File: config.mk
export PLATFORM = ihp-sg13g2
export DESIGN_NAME = dct_mac_accum_flat
export DESIGN_NICKNAME = d
export VERILOG_FILES = /design/src/rtl/dct_mac_accum_if.sv /design/src/rtl/dct_mac_accum.sv /design/src/flat_wrapper.sv
export SDC_FILE = /design/constraint.sdc
export NUM_CORES = 1
export LEC_CHECK = 0
export ABC_CLOCK_PERIOD_IN_PS = 4500
export BUFFER_PORTS_ARGS = -buffer_cell sg13g2_buf_2
export CAP_MARGIN = 0
export CORE_MARGIN = 35
export CORE_UTILIZATION = 60
export CTS_CLUSTER_SIZE = 5
export DETAILED_ROUTE_END_ITERATION = 7
export GPL_TIMING_DRIVEN = 0
export PLACE_DENSITY = 0.81
export SYNTH_ARGS = -nofsm -noshare
export SYNTH_HDL_FRONTEND = slang
export SYNTH_SLANG_ARGS = --single-unit
File: constraint.sdc
create_clock -name clk -period 4.5 [get_ports clk]
set_clock_uncertainty 0.2 [all_clocks]
set_input_delay 0.225 -clock clk [delete_from_list [all_inputs] [get_ports clk]]
set_output_delay 0.225 -clock clk [all_outputs]
set_load 0.02 [all_outputs]
File: src/rtl/dct_mac_accum_if.sv
// Handshake bundle between the multiplier register and the DCT accumulate stage.
// The master side drives the product stream; the slave side returns the rounded coefficient.
interface dct_mac_accum_if #(
  parameter int unsigned MULT_W = 24,
  parameter int unsigned OUT_W  = 12
) ();
  logic                     ena;
  logic signed [MULT_W-1:0] mult_res;
  logic                     mult_vld;
  logic                     dstrb;
  logic signed [OUT_W-1:0]  dout;
  logic                     douten;
  logic                     sat;
  logic                     abort;

  modport master (
    output ena, mult_res, mult_vld, dstrb,
    input  dout, douten, sat, abort
  );

  modport slave (
    input  ena, mult_res, mult_vld, dstrb,
    output dout, douten, sat, abort
  );
endinterface

File: src/rtl/dct_mac_accum.sv
// DCT accumulate stage: sums N_TERMS signed products, then rounds, saturates and
// strobes out one coefficient per sum. An early dstrb discards the partial sum.
module dct_mac_accum #(
  parameter int unsigned MULT_W    = 24,
  parameter int unsigned ACC_W     = 27,
  parameter int unsigned N_TERMS   = 8,
  parameter int unsigned FRAC_BITS = 11,
  parameter int unsigned OUT_W     = 12
) (
  input logic            clk,
  input logic            rst,
  dct_mac_accum_if.slave acc_bus
);

  localparam int unsigned CntW = (N_TERMS > 1) ? $clog2(N_TERMS) : 1;
  localparam int unsigned ExtW = ACC_W + 1;
  localparam logic [CntW-1:0] LastCnt = CntW'(N_TERMS - 1);
  localparam logic signed [ExtW-1:0] RndHalf =
    {{(ExtW - FRAC_BITS){1'b0}}, 1'b1, {(FRAC_BITS - 1){1'b0}}};
  localparam logic signed [ExtW-1:0] MaxOut = {{(ExtW - OUT_W + 1){1'b0}}, {(OUT_W - 1){1'b1}}};
  localparam logic signed [ExtW-1:0] MinOut = {{(ExtW - OUT_W + 1){1'b1}}, {(OUT_W - 1){1'b0}}};

  if (ACC_W < MULT_W + $clog2(N_TERMS)) begin : g_acc_w_check
    $error("dct_mac_accum: ACC_W too narrow, accumulator could wrap");
  end

  typedef enum logic [0:0] {StIdle, StAccum} state_e;

  state_e                  r_state, w_state_nxt;
  logic [CntW-1:0]         r_cnt, w_cnt_nxt;
  logic signed [ACC_W-1:0] r_acc, w_acc_nxt;
  logic signed [OUT_W-1:0] r_dout, w_dout_nxt;
  logic                    r_douten, w_douten_nxt;
  logic                    r_sat, w_sat_nxt;
  logic                    r_abort, w_abort_nxt;

  logic signed [ACC_W-1:0] w_term, w_sum;
  logic signed [ExtW-1:0]  w_rnd, w_shift;
  logic signed [OUT_W-1:0] w_rs;
  logic                    w_clip;

  assign w_term  = {{(ACC_W - MULT_W){acc_bus.mult_res[MULT_W-1]}}, acc_bus.mult_res};
  assign w_sum   = r_acc + w_term;
  // One guard bit so adding the half-LSB can never wrap.
  assign w_rnd   = {w_sum[ACC_W-1], w_sum} + RndHalf;
  assign w_shift = w_rnd >>> FRAC_BITS;

  always_comb begin
    w_rs   = w_shift[OUT_W-1:0];
    w_clip = 1'b0;
    if (w_shift > MaxOut) begin
      w_rs   = MaxOut[OUT_W-1:0];
      w_clip = 1'b1;
    end else if (w_shift < MinOut) begin
      w_rs   = MinOut[OUT_W-1:0];
      w_clip = 1'b1;
    end
  end

  always_comb begin
    w_state_nxt  = r_state;
    w_cnt_nxt    = r_cnt;
    w_acc_nxt    = r_acc;
    w_dout_nxt   = r_dout;
    w_douten_nxt = 1'b0;
    w_sat_nxt    = 1'b0;
    w_abort_nxt  = 1'b0;
    unique case (r_state)
      StIdle: begin
        if (acc_bus.mult_vld && acc_bus.dstrb) begin
          w_acc_nxt   = w_term;
          w_cnt_nxt   = CntW'(1);
          w_state_nxt = StAccum;
        end
      end
      StAccum: begin
        if (acc_bus.mult_vld) begin
          if (acc_bus.dstrb) begin
            w_abort_nxt = 1'b1;
            w_acc_nxt   = w_term;
            w_cnt_nxt   = CntW'(1);
          end else if (r_cnt == LastCnt) begin
            w_dout_nxt   = w_rs;
            w_douten_nxt = 1'b1;
            w_sat_nxt    = w_clip;
            w_acc_nxt    = '0;
            w_cnt_nxt    = '0;
            w_state_nxt  = StIdle;
          end else begin
            w_acc_nxt = w_sum;
            w_cnt_nxt = r_cnt + CntW'(1);
          end
        end
      end
      default: w_state_nxt = StIdle;
    endcase
  end

  // ena gates every register, so pulse outputs stretch across a stall.
  always_ff @(posedge clk or posedge rst) begin
    if (rst) begin
      r_state  <= StIdle;
      r_cnt    <= '0;
      r_acc    <= '0;
      r_dout   <= '0;
      r_douten <= 1'b0;
      r_sat    <= 1'b0;
      r_abort  <= 1'b0;
    end else if (acc_bus.ena) begin
      r_state  <= w_state_nxt;
      r_cnt    <= w_cnt_nxt;
      r_acc    <= w_acc_nxt;
      r_dout   <= w_dout_nxt;
      r_douten <= w_douten_nxt;
      r_sat    <= w_sat_nxt;
      r_abort  <= w_abort_nxt;
    end
  end

  assign acc_bus.dout   = r_dout;
  assign acc_bus.douten = r_douten;
  assign acc_bus.sat    = r_sat;
  assign acc_bus.abort  = r_abort;

endmodule

File: src/flat_wrapper.sv
// flat-port wrapper written by rule: the top's interface ports become plain ports
module dct_mac_accum_flat 
#(
  parameter int unsigned MULT_W    = 24,
  parameter int unsigned ACC_W     = 27,
  parameter int unsigned N_TERMS   = 8,
  parameter int unsigned FRAC_BITS = 11,
  parameter int unsigned OUT_W     = 12
)
  (clk, rst, acc_bus_ena, acc_bus_mult_res, acc_bus_mult_vld, acc_bus_dstrb, acc_bus_dout, acc_bus_douten, acc_bus_sat, acc_bus_abort);
  dct_mac_accum_if #(.MULT_W(MULT_W), .OUT_W(OUT_W)) acc_bus_i ();
  input logic clk;
  input logic rst;
  input wire logic [$bits(acc_bus_i.ena)-1:0] acc_bus_ena;
  input wire logic [$bits(acc_bus_i.mult_res)-1:0] acc_bus_mult_res;
  input wire logic [$bits(acc_bus_i.mult_vld)-1:0] acc_bus_mult_vld;
  input wire logic [$bits(acc_bus_i.dstrb)-1:0] acc_bus_dstrb;
  output wire logic [$bits(acc_bus_i.dout)-1:0] acc_bus_dout;
  output wire logic [$bits(acc_bus_i.douten)-1:0] acc_bus_douten;
  output wire logic [$bits(acc_bus_i.sat)-1:0] acc_bus_sat;
  output wire logic [$bits(acc_bus_i.abort)-1:0] acc_bus_abort;
  assign acc_bus_i.ena = acc_bus_ena;
  assign acc_bus_i.mult_res = acc_bus_mult_res;
  assign acc_bus_i.mult_vld = acc_bus_mult_vld;
  assign acc_bus_i.dstrb = acc_bus_dstrb;
  assign acc_bus_dout = acc_bus_i.dout;
  assign acc_bus_douten = acc_bus_i.douten;
  assign acc_bus_sat = acc_bus_i.sat;
  assign acc_bus_abort = acc_bus_i.abort;
  dct_mac_accum #(.MULT_W(MULT_W), .ACC_W(ACC_W), .N_TERMS(N_TERMS), .FRAC_BITS(FRAC_BITS), .OUT_W(OUT_W)) u_core (.clk(clk), .rst(rst), .acc_bus(acc_bus_i));
endmodule
File: ihp-sg13g2_excerpts/config.mk
# Some lines of ihp-sg13g2/config.mk
# The design's config.mk overrides what is set with ?=.
export DONT_USE_CELLS += \
sg13g2_lgcp_1 \
sg13g2_sighold \
sg13g2_slgcp_1 \
sg13g2_dfrbp_2
export CORE_MARGIN ?= 17.5
export PLACE_DENSITY ?= 0.65
export MIN_ROUTING_LAYER    ?= Metal2
export MAX_ROUTING_LAYER    ?= Metal5
File: ihp-sg13g2_excerpts/tech.lef
# Some lines of ihp-sg13g2/lef/sg13g2_tech.lef
LAYER Metal2
  TYPE ROUTING ;
  DIRECTION VERTICAL ;
  PITCH 0.48 ;
  WIDTH 0.20 ;
END Metal2
LAYER Metal3
  TYPE ROUTING ;
  DIRECTION HORIZONTAL ;
  PITCH 0.42 ;
  WIDTH 0.20 ;
END Metal3
LAYER Metal4
  TYPE ROUTING ;
  DIRECTION VERTICAL ;
  PITCH 0.48 ;
  WIDTH 0.20 ;
END Metal4
LAYER Metal5
  TYPE ROUTING ;
  DIRECTION HORIZONTAL ;
  PITCH 0.42 ;
  WIDTH 0.20 ;
END Metal5
# Some lines of ihp-sg13g2/lef/sg13g2_stdcell.lef
SITE CoreSite
  CLASS CORE ;
  SIZE 0.48 BY 3.78 ;
END CoreSite
File: ihp-sg13g2_excerpts/setRC.tcl
# Some lines of ihp-sg13g2/setRC.tcl
# Resistance in kohm and capacitance in pF, per um of wire. Final timing uses extracted values instead.
set_layer_rc -layer Metal2 -resistance 2.53519E-03 -capacitance 1.69121E-04
set_layer_rc -layer Metal3 -resistance 1.54329E-03 -capacitance 1.82832E-04
set_layer_rc -layer Metal4 -resistance 6.31424E-04 -capacitance 1.66454E-04
set_layer_rc -layer Metal5 -resistance 6.84051E-04 -capacitance 8.57431E-05
set_wire_rc -signal -resistance 2.07259E-03 -capacitance 1.73072E-04
set_wire_rc -clock -resistance 2.48603E-03 -capacitance 1.44812E-04
File: ihp-sg13g2_excerpts/cells.lib
/* Excerpt of the cell library that the flow read, with its values unchanged. It holds, for a
   selection of cell families, the type with the most total area after synthesis of the first run.
   It also covers part of the worst setup path after layout of the first run. Delay tables are given
   for some arcs of that path, cut to the rows and columns near its slews and loads. Where several
   tables fit an arc's edges, the slowest sets its delay; tables that set no delay on this path are
   left out. Everything else is left out. */
/* ihp-sg13g2/lib/sg13g2_stdcell_typ_1p20V_25C.lib */
library (sg13g2_stdcell_typ_1p20V_25C) {
  delay_model : table_lookup;
  capacitive_load_unit (1,pf);
  leakage_power_unit : "1pW";
  time_unit : "1ns";
  voltage_unit : "1V";
  nom_temperature : 25;
  nom_voltage : 1.2;
  operating_conditions (sg13g2_stdcell_typ_1p20V_25C) {
    process : 1;
    temperature : 25;
    voltage : 1.2;
  }
  lu_table_template (TIMING_DELAY_7x7ds1) {
    variable_1 : input_net_transition;
    variable_2 : total_output_net_capacitance;
  }
  cell (sg13g2_a22oi_1) {
    area : 10.8486;
    pin (Y) {
      direction : "output";
      function : "!((A1*A2)+(B1*B2))";
      timing () {
        related_pin : "B1";
        timing_sense : negative_unate;
        timing_type : combinational;
        when : "(A1 * !A2)";
        cell_rise (TIMING_DELAY_7x7ds1) {
          index_1 ("0.0186, 0.0966, 0.174");
          index_2 ("0.001, 0.0234");
          values ( \
            "0.0570122, 0.189285", \
            "0.0875936, 0.225227", \
            "0.108453, 0.259634" \
          );
        }
      }
    }
    pin (A1) {
      direction : "input";
      capacitance : 0.00310361;
    }
    pin (A2) {
      direction : "input";
      capacitance : 0.00309569;
    }
    pin (B1) {
      direction : "input";
      capacitance : 0.00303787;
    }
    pin (B2) {
      direction : "input";
      capacitance : 0.00301539;
    }
  }
  cell (sg13g2_dfrbpq_1) {
    area : 48.9888;
    cell_leakage_power : 510.516;
    pin (Q) {
      direction : "output";
      function : "IQ";
    }
    pin (CLK) {
      direction : "input";
      capacitance : 0.00276968;
    }
    pin (D) {
      direction : "input";
      capacitance : 0.00141962;
    }
    pin (RESET_B) {
      direction : "input";
      capacitance : 0.00508666;
    }
    ff (IQ,IQN) {
      clear : "RESET_B'";
      clocked_on : "CLK";
      next_state : "D";
    }
  }
  cell (sg13g2_dlygate4sd3_1) {
    area : 16.3296;
    pin (X) {
      direction : "output";
      function : "A";
      timing () {
        related_pin : "A";
        timing_sense : positive_unate;
        timing_type : combinational;
        cell_fall (TIMING_DELAY_7x7ds1) {
          index_1 ("0.0186, 0.0966");
          index_2 ("0.001, 0.0234");
          values ( \
            "0.35893, 0.437052", \
            "0.402075, 0.480173" \
          );
        }
      }
    }
    pin (A) {
      direction : "input";
      capacitance : 0.00150175;
    }
  }
  cell (sg13g2_nand2_2) {
    area : 10.8864;
    pin (Y) {
      direction : "output";
      function : "!(A*B)";
      timing () {
        related_pin : "A";
        timing_sense : negative_unate;
        timing_type : combinational;
        cell_fall (TIMING_DELAY_7x7ds1) {
          index_1 ("0.0186, 0.0966, 0.174");
          index_2 ("0.001, 0.0468, 0.078");
          values ( \
            "0.027759, 0.128487, 0.194985", \
            "0.0486642, 0.169885, 0.237191", \
            "0.0604594, 0.205843, 0.277278" \
          );
        }
      }
    }
    pin (A) {
      direction : "input";
      capacitance : 0.00559162;
    }
    pin (B) {
      direction : "input";
      capacitance : 0.00571313;
    }
  }
  cell (sg13g2_o21ai_1) {
    area : 9.072;
    cell_leakage_power : 126.64;
    pin (Y) {
      direction : "output";
      function : "!((A1+A2)*B1)";
    }
    pin (A1) {
      direction : "input";
      capacitance : 0.00337155;
    }
    pin (A2) {
      direction : "input";
      capacitance : 0.0033406;
    }
    pin (B1) {
      direction : "input";
      capacitance : 0.00320963;
    }
  }
  cell (sg13g2_or2_1) {
    area : 9.072;
    pin (X) {
      direction : "output";
      function : "(A+B)";
      timing () {
        related_pin : "A";
        timing_sense : positive_unate;
        timing_type : combinational;
        cell_fall (TIMING_DELAY_7x7ds1) {
          index_1 ("0.0186, 0.0966");
          index_2 ("0.001, 0.0234");
          values ( \
            "0.0927283, 0.157376", \
            "0.122088, 0.187558" \
          );
        }
      }
    }
    pin (A) {
      direction : "input";
      capacitance : 0.00246875;
    }
    pin (B) {
      direction : "input";
      capacitance : 0.00229712;
    }
  }
  cell (sg13g2_xnor2_1) {
    area : 14.5152;
    cell_leakage_power : 194.767;
    pin (Y) {
      direction : "output";
      function : "!(A^B)";
    }
    pin (A) {
      direction : "input";
      capacitance : 0.00562179;
    }
    pin (B) {
      direction : "input";
      capacitance : 0.00508831;
    }
  }
}
### Use of the excerpt's cells after synthesis of the first run

Cells by type
* dfrbpq_1: number 46, total area 2253.5 um^2
* o21ai_1: number 72, total area 653.2 um^2
* xnor2_1: number 37, total area 537.1 um^2
* a22oi_1: number 39, total area 423.1 um^2
* or2_1: number 11, total area 99.8 um^2
* nand2_2: number 2, total area 21.8 um^2
* other types (25): number 430, total area 4080.6 um^2
* total: number 637, total area 8069.0 um^2

### Cell delays on the worst setup path of the routed design of the first run

Loads are pin plus wire capacitance. Wire resistance can move a delay away from a plain table lookup.

* path kind: input-to-reg
* arrival at the input port: 0.2250 ns

Arcs
* dlygate4sd3_1: pins A to X, transitions fall to fall, input wire delay 0.0000 ns, slew at the input 0.0001 ns, fanout 1, load capacitance 0.0039 pF, arc delay 0.3589 ns, output arrival 0.5839 ns
* buf_2: pins A to X, transitions fall to fall, input wire delay 0.0000 ns, slew at the input 0.0395 ns, fanout 6, load capacitance 0.0291 pF, arc delay 0.1085 ns, output arrival 0.6925 ns
* a22oi_1: pins B1 to Y, transitions fall to rise, input wire delay 0.0002 ns, slew at the input 0.0566 ns, fanout 1, load capacitance 0.0079 pF, arc delay 0.1135 ns, output arrival 0.8062 ns
* nor4_1: pins D to Y, transitions rise to fall, input wire delay 0.0001 ns, slew at the input 0.1062 ns, fanout 1, load capacitance 0.0044 pF, arc delay 0.0643 ns, output arrival 0.8706 ns
* or2_1: pins A to X, transitions fall to fall, input wire delay 0.0001 ns, slew at the input 0.0407 ns, fanout 1, load capacitance 0.0058 pF, arc delay 0.1150 ns, output arrival 0.9856 ns
* buf_4: pins A to X, transitions fall to fall, input wire delay 0.0001 ns, slew at the input 0.0352 ns, fanout 6, load capacitance 0.0311 pF, arc delay 0.0911 ns, output arrival 1.0768 ns
* a221oi_1: pins A1 to Y, transitions fall to rise, input wire delay 0.0006 ns, slew at the input 0.0376 ns, fanout 3, load capacitance 0.0157 pF, arc delay 0.2453 ns, output arrival 1.3227 ns
* or3_1: pins A to X, transitions rise to rise, input wire delay 0.0003 ns, slew at the input 0.2535 ns, fanout 2, load capacitance 0.0071 pF, arc delay 0.1733 ns, output arrival 1.4963 ns
* nand4_1: pins D to Y, transitions rise to fall, input wire delay 0.0000 ns, slew at the input 0.0453 ns, fanout 4, load capacitance 0.0344 pF, arc delay 0.3567 ns, output arrival 1.8530 ns
* nor4_2: pins C to Y, transitions fall to rise, input wire delay 0.0014 ns, slew at the input 0.3963 ns, fanout 5, load capacitance 0.0232 pF, arc delay 0.3173 ns, output arrival 2.1718 ns
* and2_1: pins A to X, transitions rise to rise, input wire delay 0.0003 ns, slew at the input 0.2777 ns, fanout 3, load capacitance 0.0161 pF, arc delay 0.1883 ns, output arrival 2.3604 ns
* nand4_1: pins B to Y, transitions rise to fall, input wire delay 0.0001 ns, slew at the input 0.0805 ns, fanout 4, load capacitance 0.0183 pF, arc delay 0.2332 ns, output arrival 2.5937 ns
* a22oi_1: pins B2 to Y, transitions fall to rise, input wire delay 0.0001 ns, slew at the input 0.2434 ns, fanout 3, load capacitance 0.0186 pF, arc delay 0.2402 ns, output arrival 2.8341 ns
* buf_8: pins A to X, transitions rise to rise, input wire delay 0.0003 ns, slew at the input 0.2100 ns, fanout 3, load capacitance 0.0164 pF, arc delay 0.1328 ns, output arrival 2.9672 ns
* buf_1: pins A to X, transitions rise to rise, input wire delay 0.0001 ns, slew at the input 0.0308 ns, fanout 8, load capacitance 0.0392 pF, arc delay 0.1645 ns, output arrival 3.1318 ns
* nand2_2: pins A to Y, transitions rise to fall, input wire delay 0.0006 ns, slew at the input 0.1650 ns, fanout 1, load capacitance 0.0048 pF, arc delay 0.0707 ns, output arrival 3.2032 ns
* a221oi_1: pins B2 to Y, transitions fall to rise, input wire delay 0.0000 ns, slew at the input 0.0507 ns, fanout 1, load capacitance 0.0023 pF, arc delay 0.1312 ns, output arrival 3.3343 ns

* arrival time: 3.3344 ns
* data required time: 4.3918 ns
* setup slack: 1.0575 ns

==> results.cfg, run 1 <==
[logic_synthesis]
ys_seq_area_share_pct = 27.9
synthTopCellsByArea = dfrbpq_1 28%, o21ai_1 8.1%, xnor2_1 6.7%, nor2_1 5.5%, a22oi_1 5.2%
postSynthCellCount = 637
synth_cell_types = 31
syn_area_per_cell_um2 = 12.7
synth_area_um2 = 8070
yosysTopAreaCellShare_pct = 27.9
yosysWarningCount = 1
ys_seq_elements = 46
synth_nets = 666
synth_top_cell_by_area = dfrbpq_1

[power]
p_leak_nw = 283
irDropWorstVdd_uv = 3250
power_density_nw_per_um2 = 266

[critical_path]
r2r_start = u_core.r_acc[4]
critPathArrivalTime_ns = 3.33
crit_chain = dlygate4sd3_1, buf_2, a22oi_1, nor4_1, or2_1, buf_4, a221oi_1, or3_1, nand4_1, nor4_2, and2_1, nand4_1, a22oi_1, buf_8, buf_1, nand2_2, a221oi_1
r2r_slack_ns = 1.18
path_delay_family = simple AND/OR/NAND/NOR gates
cp.depth = 17
critPathSlowestCell = dlygate4sd3_1
crit_type = primary input to flip-flop
crit_end = u_core.acc_bus.dout[2]
reg2reg_to = u_core.acc_bus.dout[2]
ff2ff_path_depth = 16
critPathBufInv = 5
critical_path.startpoint_type = primary input
worstSetupStartpoint = acc_bus_mult_res[0]
critPathMaxFanout = 8
endpoint_kind = flip-flop
critPathMaxStageDelay_ns = 0.36
required_ns = 4.39

[clock_network]
cts_tree = done
cts_post_setup_buffers_inserted = 0
clk_latency_ns = 0.24
hold_buffers = 7
numCtsBuffers = 9
cts.repair.resized = 0
clock-sinks = 46
clockBufferDepth = 2
root_buffer = buf_4
clk_pin_slew_ns = 0.06
htreeDepth = 3

[flow_run]
maxCapViolCount = 0

[sta]
hold_violations = 0
fanout_violations = 0
clock.fmax_mhz = 290
setup_viol = 0
final_max_slew_viol_count = 0
tightest_slew_ns = 0.396
worst_slack_ns = 1.06
period_share_pct = 76.5
tns_ns = 0
timing.hold.ws_ns = 0.0150
layout_min_cycle_time_ns = 3.44
rsz0062_at_grt = false
timing.slew.headroom_pct = 84.2

[finish]
diodes = 0
layout-drive-gt1-share_pct = 8.68
area_growth_pct = 9.24
final_net_count = 743
final_area_um2 = 8820
final_cells = 714
fillCellCount = 672

[global_route]
grt_max_degree = 9
grt_overflow = 0
groute.usage.overall_pct = 7.08
antenna_found_initial = 0
grt_pass1_vias = 4463
grt_pass1_wl_mm = 28.6

[place]
dp.cells = 694
io_buffer_count = 24
pre_cts_ws_ns = 1.22
dpl_cell_area_um2 = 8530
dp_hpwl_mm = 14.8
place.gp.congestion = 0.500

[die]
core_area_um2 = 12700
num_rows = 29
start_util_pct = 63.6
die_area_um2 = 34600
die_w_um = 186
die_h_um = 186
n_tap_cell = 0
io_pins = 44

[drt]
routed_wl_mm = 18.6
wl_per_cell_um = 26.0
drc = 0
drt_pass1_iterations = 5
drt_iter0_drc = 387
ant_nets = 0
num_vias = 4846
routed_via_density = 6.79

[status]
status = finished clean

[hold_path]
hold_path_class = primary input to flip-flop
holdCritStartpoint = acc_bus_mult_res[8]
==> power by group <==
part | switching (W) | internal (W)
Clock | 0.0000986 | 0.0000751
Combinational | 0.000796 | 0.000556
Sequential | 0.0000581 | 0.000762
==> cell usage in the layout (no fill, tap or decap), drive strengths merged <==
cell	count
inv	42
nand3	20
o21ai	72
and3	8
or3	5
mux2	7
or2	11
nand2b	12
dfrbpq	46
a22oi	39
dlygate4sd3	9
a21oi	39
xor2	15
nor3	27
and2	15
nand4	10
nand2	52
nor2	62
nor2b	4
nor4	8
nand3b	6
and4	2
xnor2	37
buf	128
a21o	21
a221oi	17
==> final cells by class <==
type	count	area (µm²)	share of cell area (%)
inverter	40	218	2.47
clock inverter	2	10.9	0.123
multi-input combinational	489	4960	56.3
sequential	46	2250	25.6
buffer	62	639	7.24
clock buffer	9	131	1.48
timing repair buffer	66	604	6.85
==> logic make-up (layout without fill, tap and decap cells) <==
family	Yosys count	after routing	share of synthesized area [%]
and+or+nand+nor	242	242	26.4
AOI/OAI and AO/OA	188	188	24.1
buffers and inverters	102	179	10.6
xor gates and xnor gates	52	52	9.35
DFF	46	46	27.9
muxes	7	7	1.57
==> through the flow <==
stage	total power, W	utilization (%)
4_1_cts	0.00233	69.3
3_5_place_dp	0.00215	67.2
6_report	0.00235	69.5
3_3_place_gp	0.00207	65.4
2_1_floorplan	0.00184	-
5_1_grt	0.00251	69.5
==> worst min path at each step <==
stage | to | slack, ns | cells past startpoint
6_report | u_core.r_acc[8] | 0.02 | 3
5_1_grt | u_core.r_acc[10] | 0.004 | 3
4_1_cts | u_core.r_acc[9] | 0.0003 | 3
3_3_place_gp | u_core.acc_bus.abort | 0.08 | 2
2_1_floorplan | u_core.r_cnt[2] | 0.08 | 1
3_5_place_dp | u_core.acc_bus.dout[3] | 0.09 | 2
==> layer usage <==
layer | routed length (µm) | track usage [%]
Metal2 | 9280 | 18.3
Metal3 | 7720 | 10.6
Metal4 | 1570 | 0.307
Metal5 | 22 | 0
==> cells in the mapped netlist (all sizes together) <==
master,n
inv,40
a22oi,39
xnor2,37
a21oi,39
or3,5
and4,2
or2,11
xor2,15
nand2b,12
a221oi,17
nor4,8
and3,8
nor2,62
nand3,20
o21ai,72
a21o,21
nor3,27
buf,62
nand4,10
nand2,52
dfrbpq,46
nor2b,4
and2,15
nand3b,6
mux2,7
==> registers in the layout, indices dropped and copies added, names as in the netlist <==
name,cells
u_core.acc_bus.abort,1
u_core.acc_bus.dout,12
u_core.acc_bus.douten,1
u_core.acc_bus.sat,1
u_core.r_acc,27
u_core.r_cnt,3
u_core.r_state,1
==> worst reg2reg max path: stages, from the launching register on <==
cell      delay (ns)
dfrbpq_1        0.19
buf_4           0.09
buf_1           0.15
nor2_1          0.11
nor3_1          0.17
a221oi_1        0.12
o21ai_1         0.28
a221oi_1        0.22
xnor2_1         0.24
nor4_2          0.25
and2_1          0.19
nand4_1         0.23
a22oi_1         0.24
buf_8           0.13
buf_1           0.16
nand2_2         0.07
a221oi_1        0.13
No activity file was read; power rests on OpenSTA's default activity.
==> run 2: changes to the inputs <==
- ABC_CLOCK_PERIOD_IN_PS: 4500 -> 3200
- clock period: 4.5 -> 3.2 ns (I/O delays scaled with it)
==> run 2 against run 1 <==
  * First-iteration DRC count increased by 10%
  * Final cell count increased by 4.5%
  * Clock power increased by 38%
  * Global-route usage increased by 0.076 points
  * Non-clock buffer count increased by 32
  * Combinational power increased by 49%
==> results.cfg, run 2 (synthesis gave the netlist of run 1 again) <==
[clock_network]
clockBufferDepth = 2
clk_pin_slew_ns = 0.05
clock-sinks = 46
cts_tree = done
clk_latency_ns = 0.24
htreeDepth = 3
root_buffer = buf_4
numCtsBuffers = 9

[critical_path]
worstSetupStartpoint = acc_bus_mult_res[5]
crit_type = primary input to flip-flop
r2r_slack_ns = 0.21
critical_path.startpoint_type = primary input
endpoint_kind = flip-flop
critPathMaxStageDelay_ns = 0.37
required_ns = 3.09
r2r_start = u_core.r_acc[4]
crit_top_cell = buf_1
critPathSlowestCell = dlygate4sd3_1
critPathArrivalTime_ns = 2.90
critPathMaxFanout = 8
crit_chain = dlygate4sd3_1, buf_2, xnor2_1, nor3_1, a221oi_1, o21ai_1, buf_2, buf_1, buf_1, a22oi_1, xnor2_1, nor2b_1, and2_1, nand4_1, a22oi_1, buf_8, buf_1, nand2_2, a221oi_1

[drt]
routed_via_density = 6.58
drt_pass1_iterations = 5
wl_per_cell_um = 25.2
drt_iter0_drc = 427
num_vias = 4906
drc = 0
ant_nets = 0
routed_wl_mm = 18.8

[sta]
worst_slack_ns = 0.192
layout_min_cycle_time_ns = 3.01
tightest_slew_ns = 0.361
period_share_pct = 94.0
timing.slew.headroom_pct = 85.6
clock.fmax_mhz = 332
hold_violations = 0
fanout_violations = 0
setup_viol = 0
final_max_slew_viol_count = 0
timing.hold.ws_ns = 0.0170

[power]
irDropWorstVdd_uv = 5550
finalPower_w = 0.00340
p_leak_nw = 265
p_comb_share_pct = 59.1
power_density_nw_per_um2 = 370
p_switching_w = 0.00137
swShare_pct = 40.1
p_clk_share_pct = 7.1
p_seq_share_pct = 33.9
intPower_w = 0.00204

[finish]
diodes = 0
final_net_count = 775
layout.cells.most_common = buf_1
area_growth_pct = 13.9
layout_common_cells = 85 x buf_1, 72 x o21ai_1, 60 x nor2_1
layout-drive-gt1-share_pct = 9.52
largest_reg_flops = 27
regMostFlops = u_core.r_acc

[global_route]
grt_pass1_vias = 4543
groute.usage.overall_pct = 7.15
antenna_found_initial = 0
grt_pass1_wl_mm = 29.0
grt_overflow = 0
grt_max_degree = 9

[place]
dp_hpwl_mm = 14.8
place.gp.congestion = 0.500
pre_cts_ws_ns = -0.0809
io_buffer_count = 24

[die]
start_util_pct = 63.6
die_w_um = 186
die_h_um = 186
io_pins = 44
die_area_um2 = 34600
num_rows = 29
n_tap_cell = 0
core_area_um2 = 12700

[flow_run]
maxCapViolCount = 0

[hold_path]
hold_path_class = primary input to flip-flop
holdCritStartpoint = acc_bus_mult_res[13]

[status]
status = finished clean
## run 2: cell types whose count changed in the layout (fill, tap and decap cells not counted), sizes merged
cell / delta
buf: +20
dlygate4sd3: +12
## run 2: layout make-up
type / instances / area, µm²
inverter: 40 / 218
clock inverter: 2 / 10.9
multi-input combinational: 489 / 4980
buffer: 62 / 639
clock buffer: 9 / 131
timing repair buffer: 98 / 962
sequential: 46 / 2250
fill: 649 / 3490
## run 2: final timing paths
path                            cells after the start                     end
worst min register to register                      2  u_core.acc_bus.dout[7]
worst max-delay path                               19  u_core.acc_bus.dout[9]
worst min-delay path                                3        u_core.r_acc[13]
min in group asynchronous                           3   u_core.acc_bus.douten
worst max register to register                     19  u_core.acc_bus.dout[9]
max in group asynchronous                           5         u_core.r_acc[7]
## run 2: power by group through the flow
stage | logic [W] | registers, W | clock network, W
detailed placement | 0.00186 | 0.00116 | 0
CTS | 0.00191 | 0.00115 | 0.000247
global route | 0.00220 | 0.00117 | 0.000269
floorplan | 0.00141 | 0.00118 | 0
finish | 0.00201 | 0.00115 | 0.000240
global placement | 0.00175 | 0.00116 | 0
## run 2: repair_timing
action	4_1_cts	5_1_grt
endpoints found under the setup margin	8	12
setup buffers	5	15
hold buffers	20	1
pin swaps	3	7
resized for setup	0	5
gates cloned	0	0
endpoints found under the hold margin	21	1
## run 2: worst max-delay path: cells and delay by family
| kind | cells | cell delay, ns |
|---|---|---|
| buffers and inverters | 7 | 1.07 |
| and+or+nand+nor | 5 | 0.72 |
| AOI/OAI and AO/OA | 5 | 0.62 |
| xor gates and xnor gates | 2 | 0.33 |
## run 2: through the flow
step | std cells | utilization (%) | TNS (ns) | instance area, µm²
after floorplan | 637 | - | 0 | 8070
after global placement | 661 | 65.4 | 0 | 8290
after detailed placement | 694 | 67.2 | -0.384 | 8530
after CTS | 730 | 71.3 | 0 | 9040
after global routing | 746 | 72.5 | -0.0246 | 9190
final | 746 | 72.5 | 0 | 9190
## run 2: layer usage
metal	routed length, µm	global-route usage [%]	vias to the layer above
Metal4	1390	0.141	10
Metal3	7770	10.7	240
Metal1	-	-	2460
Metal5	75	0	-
Metal2	9580	18.6	2196
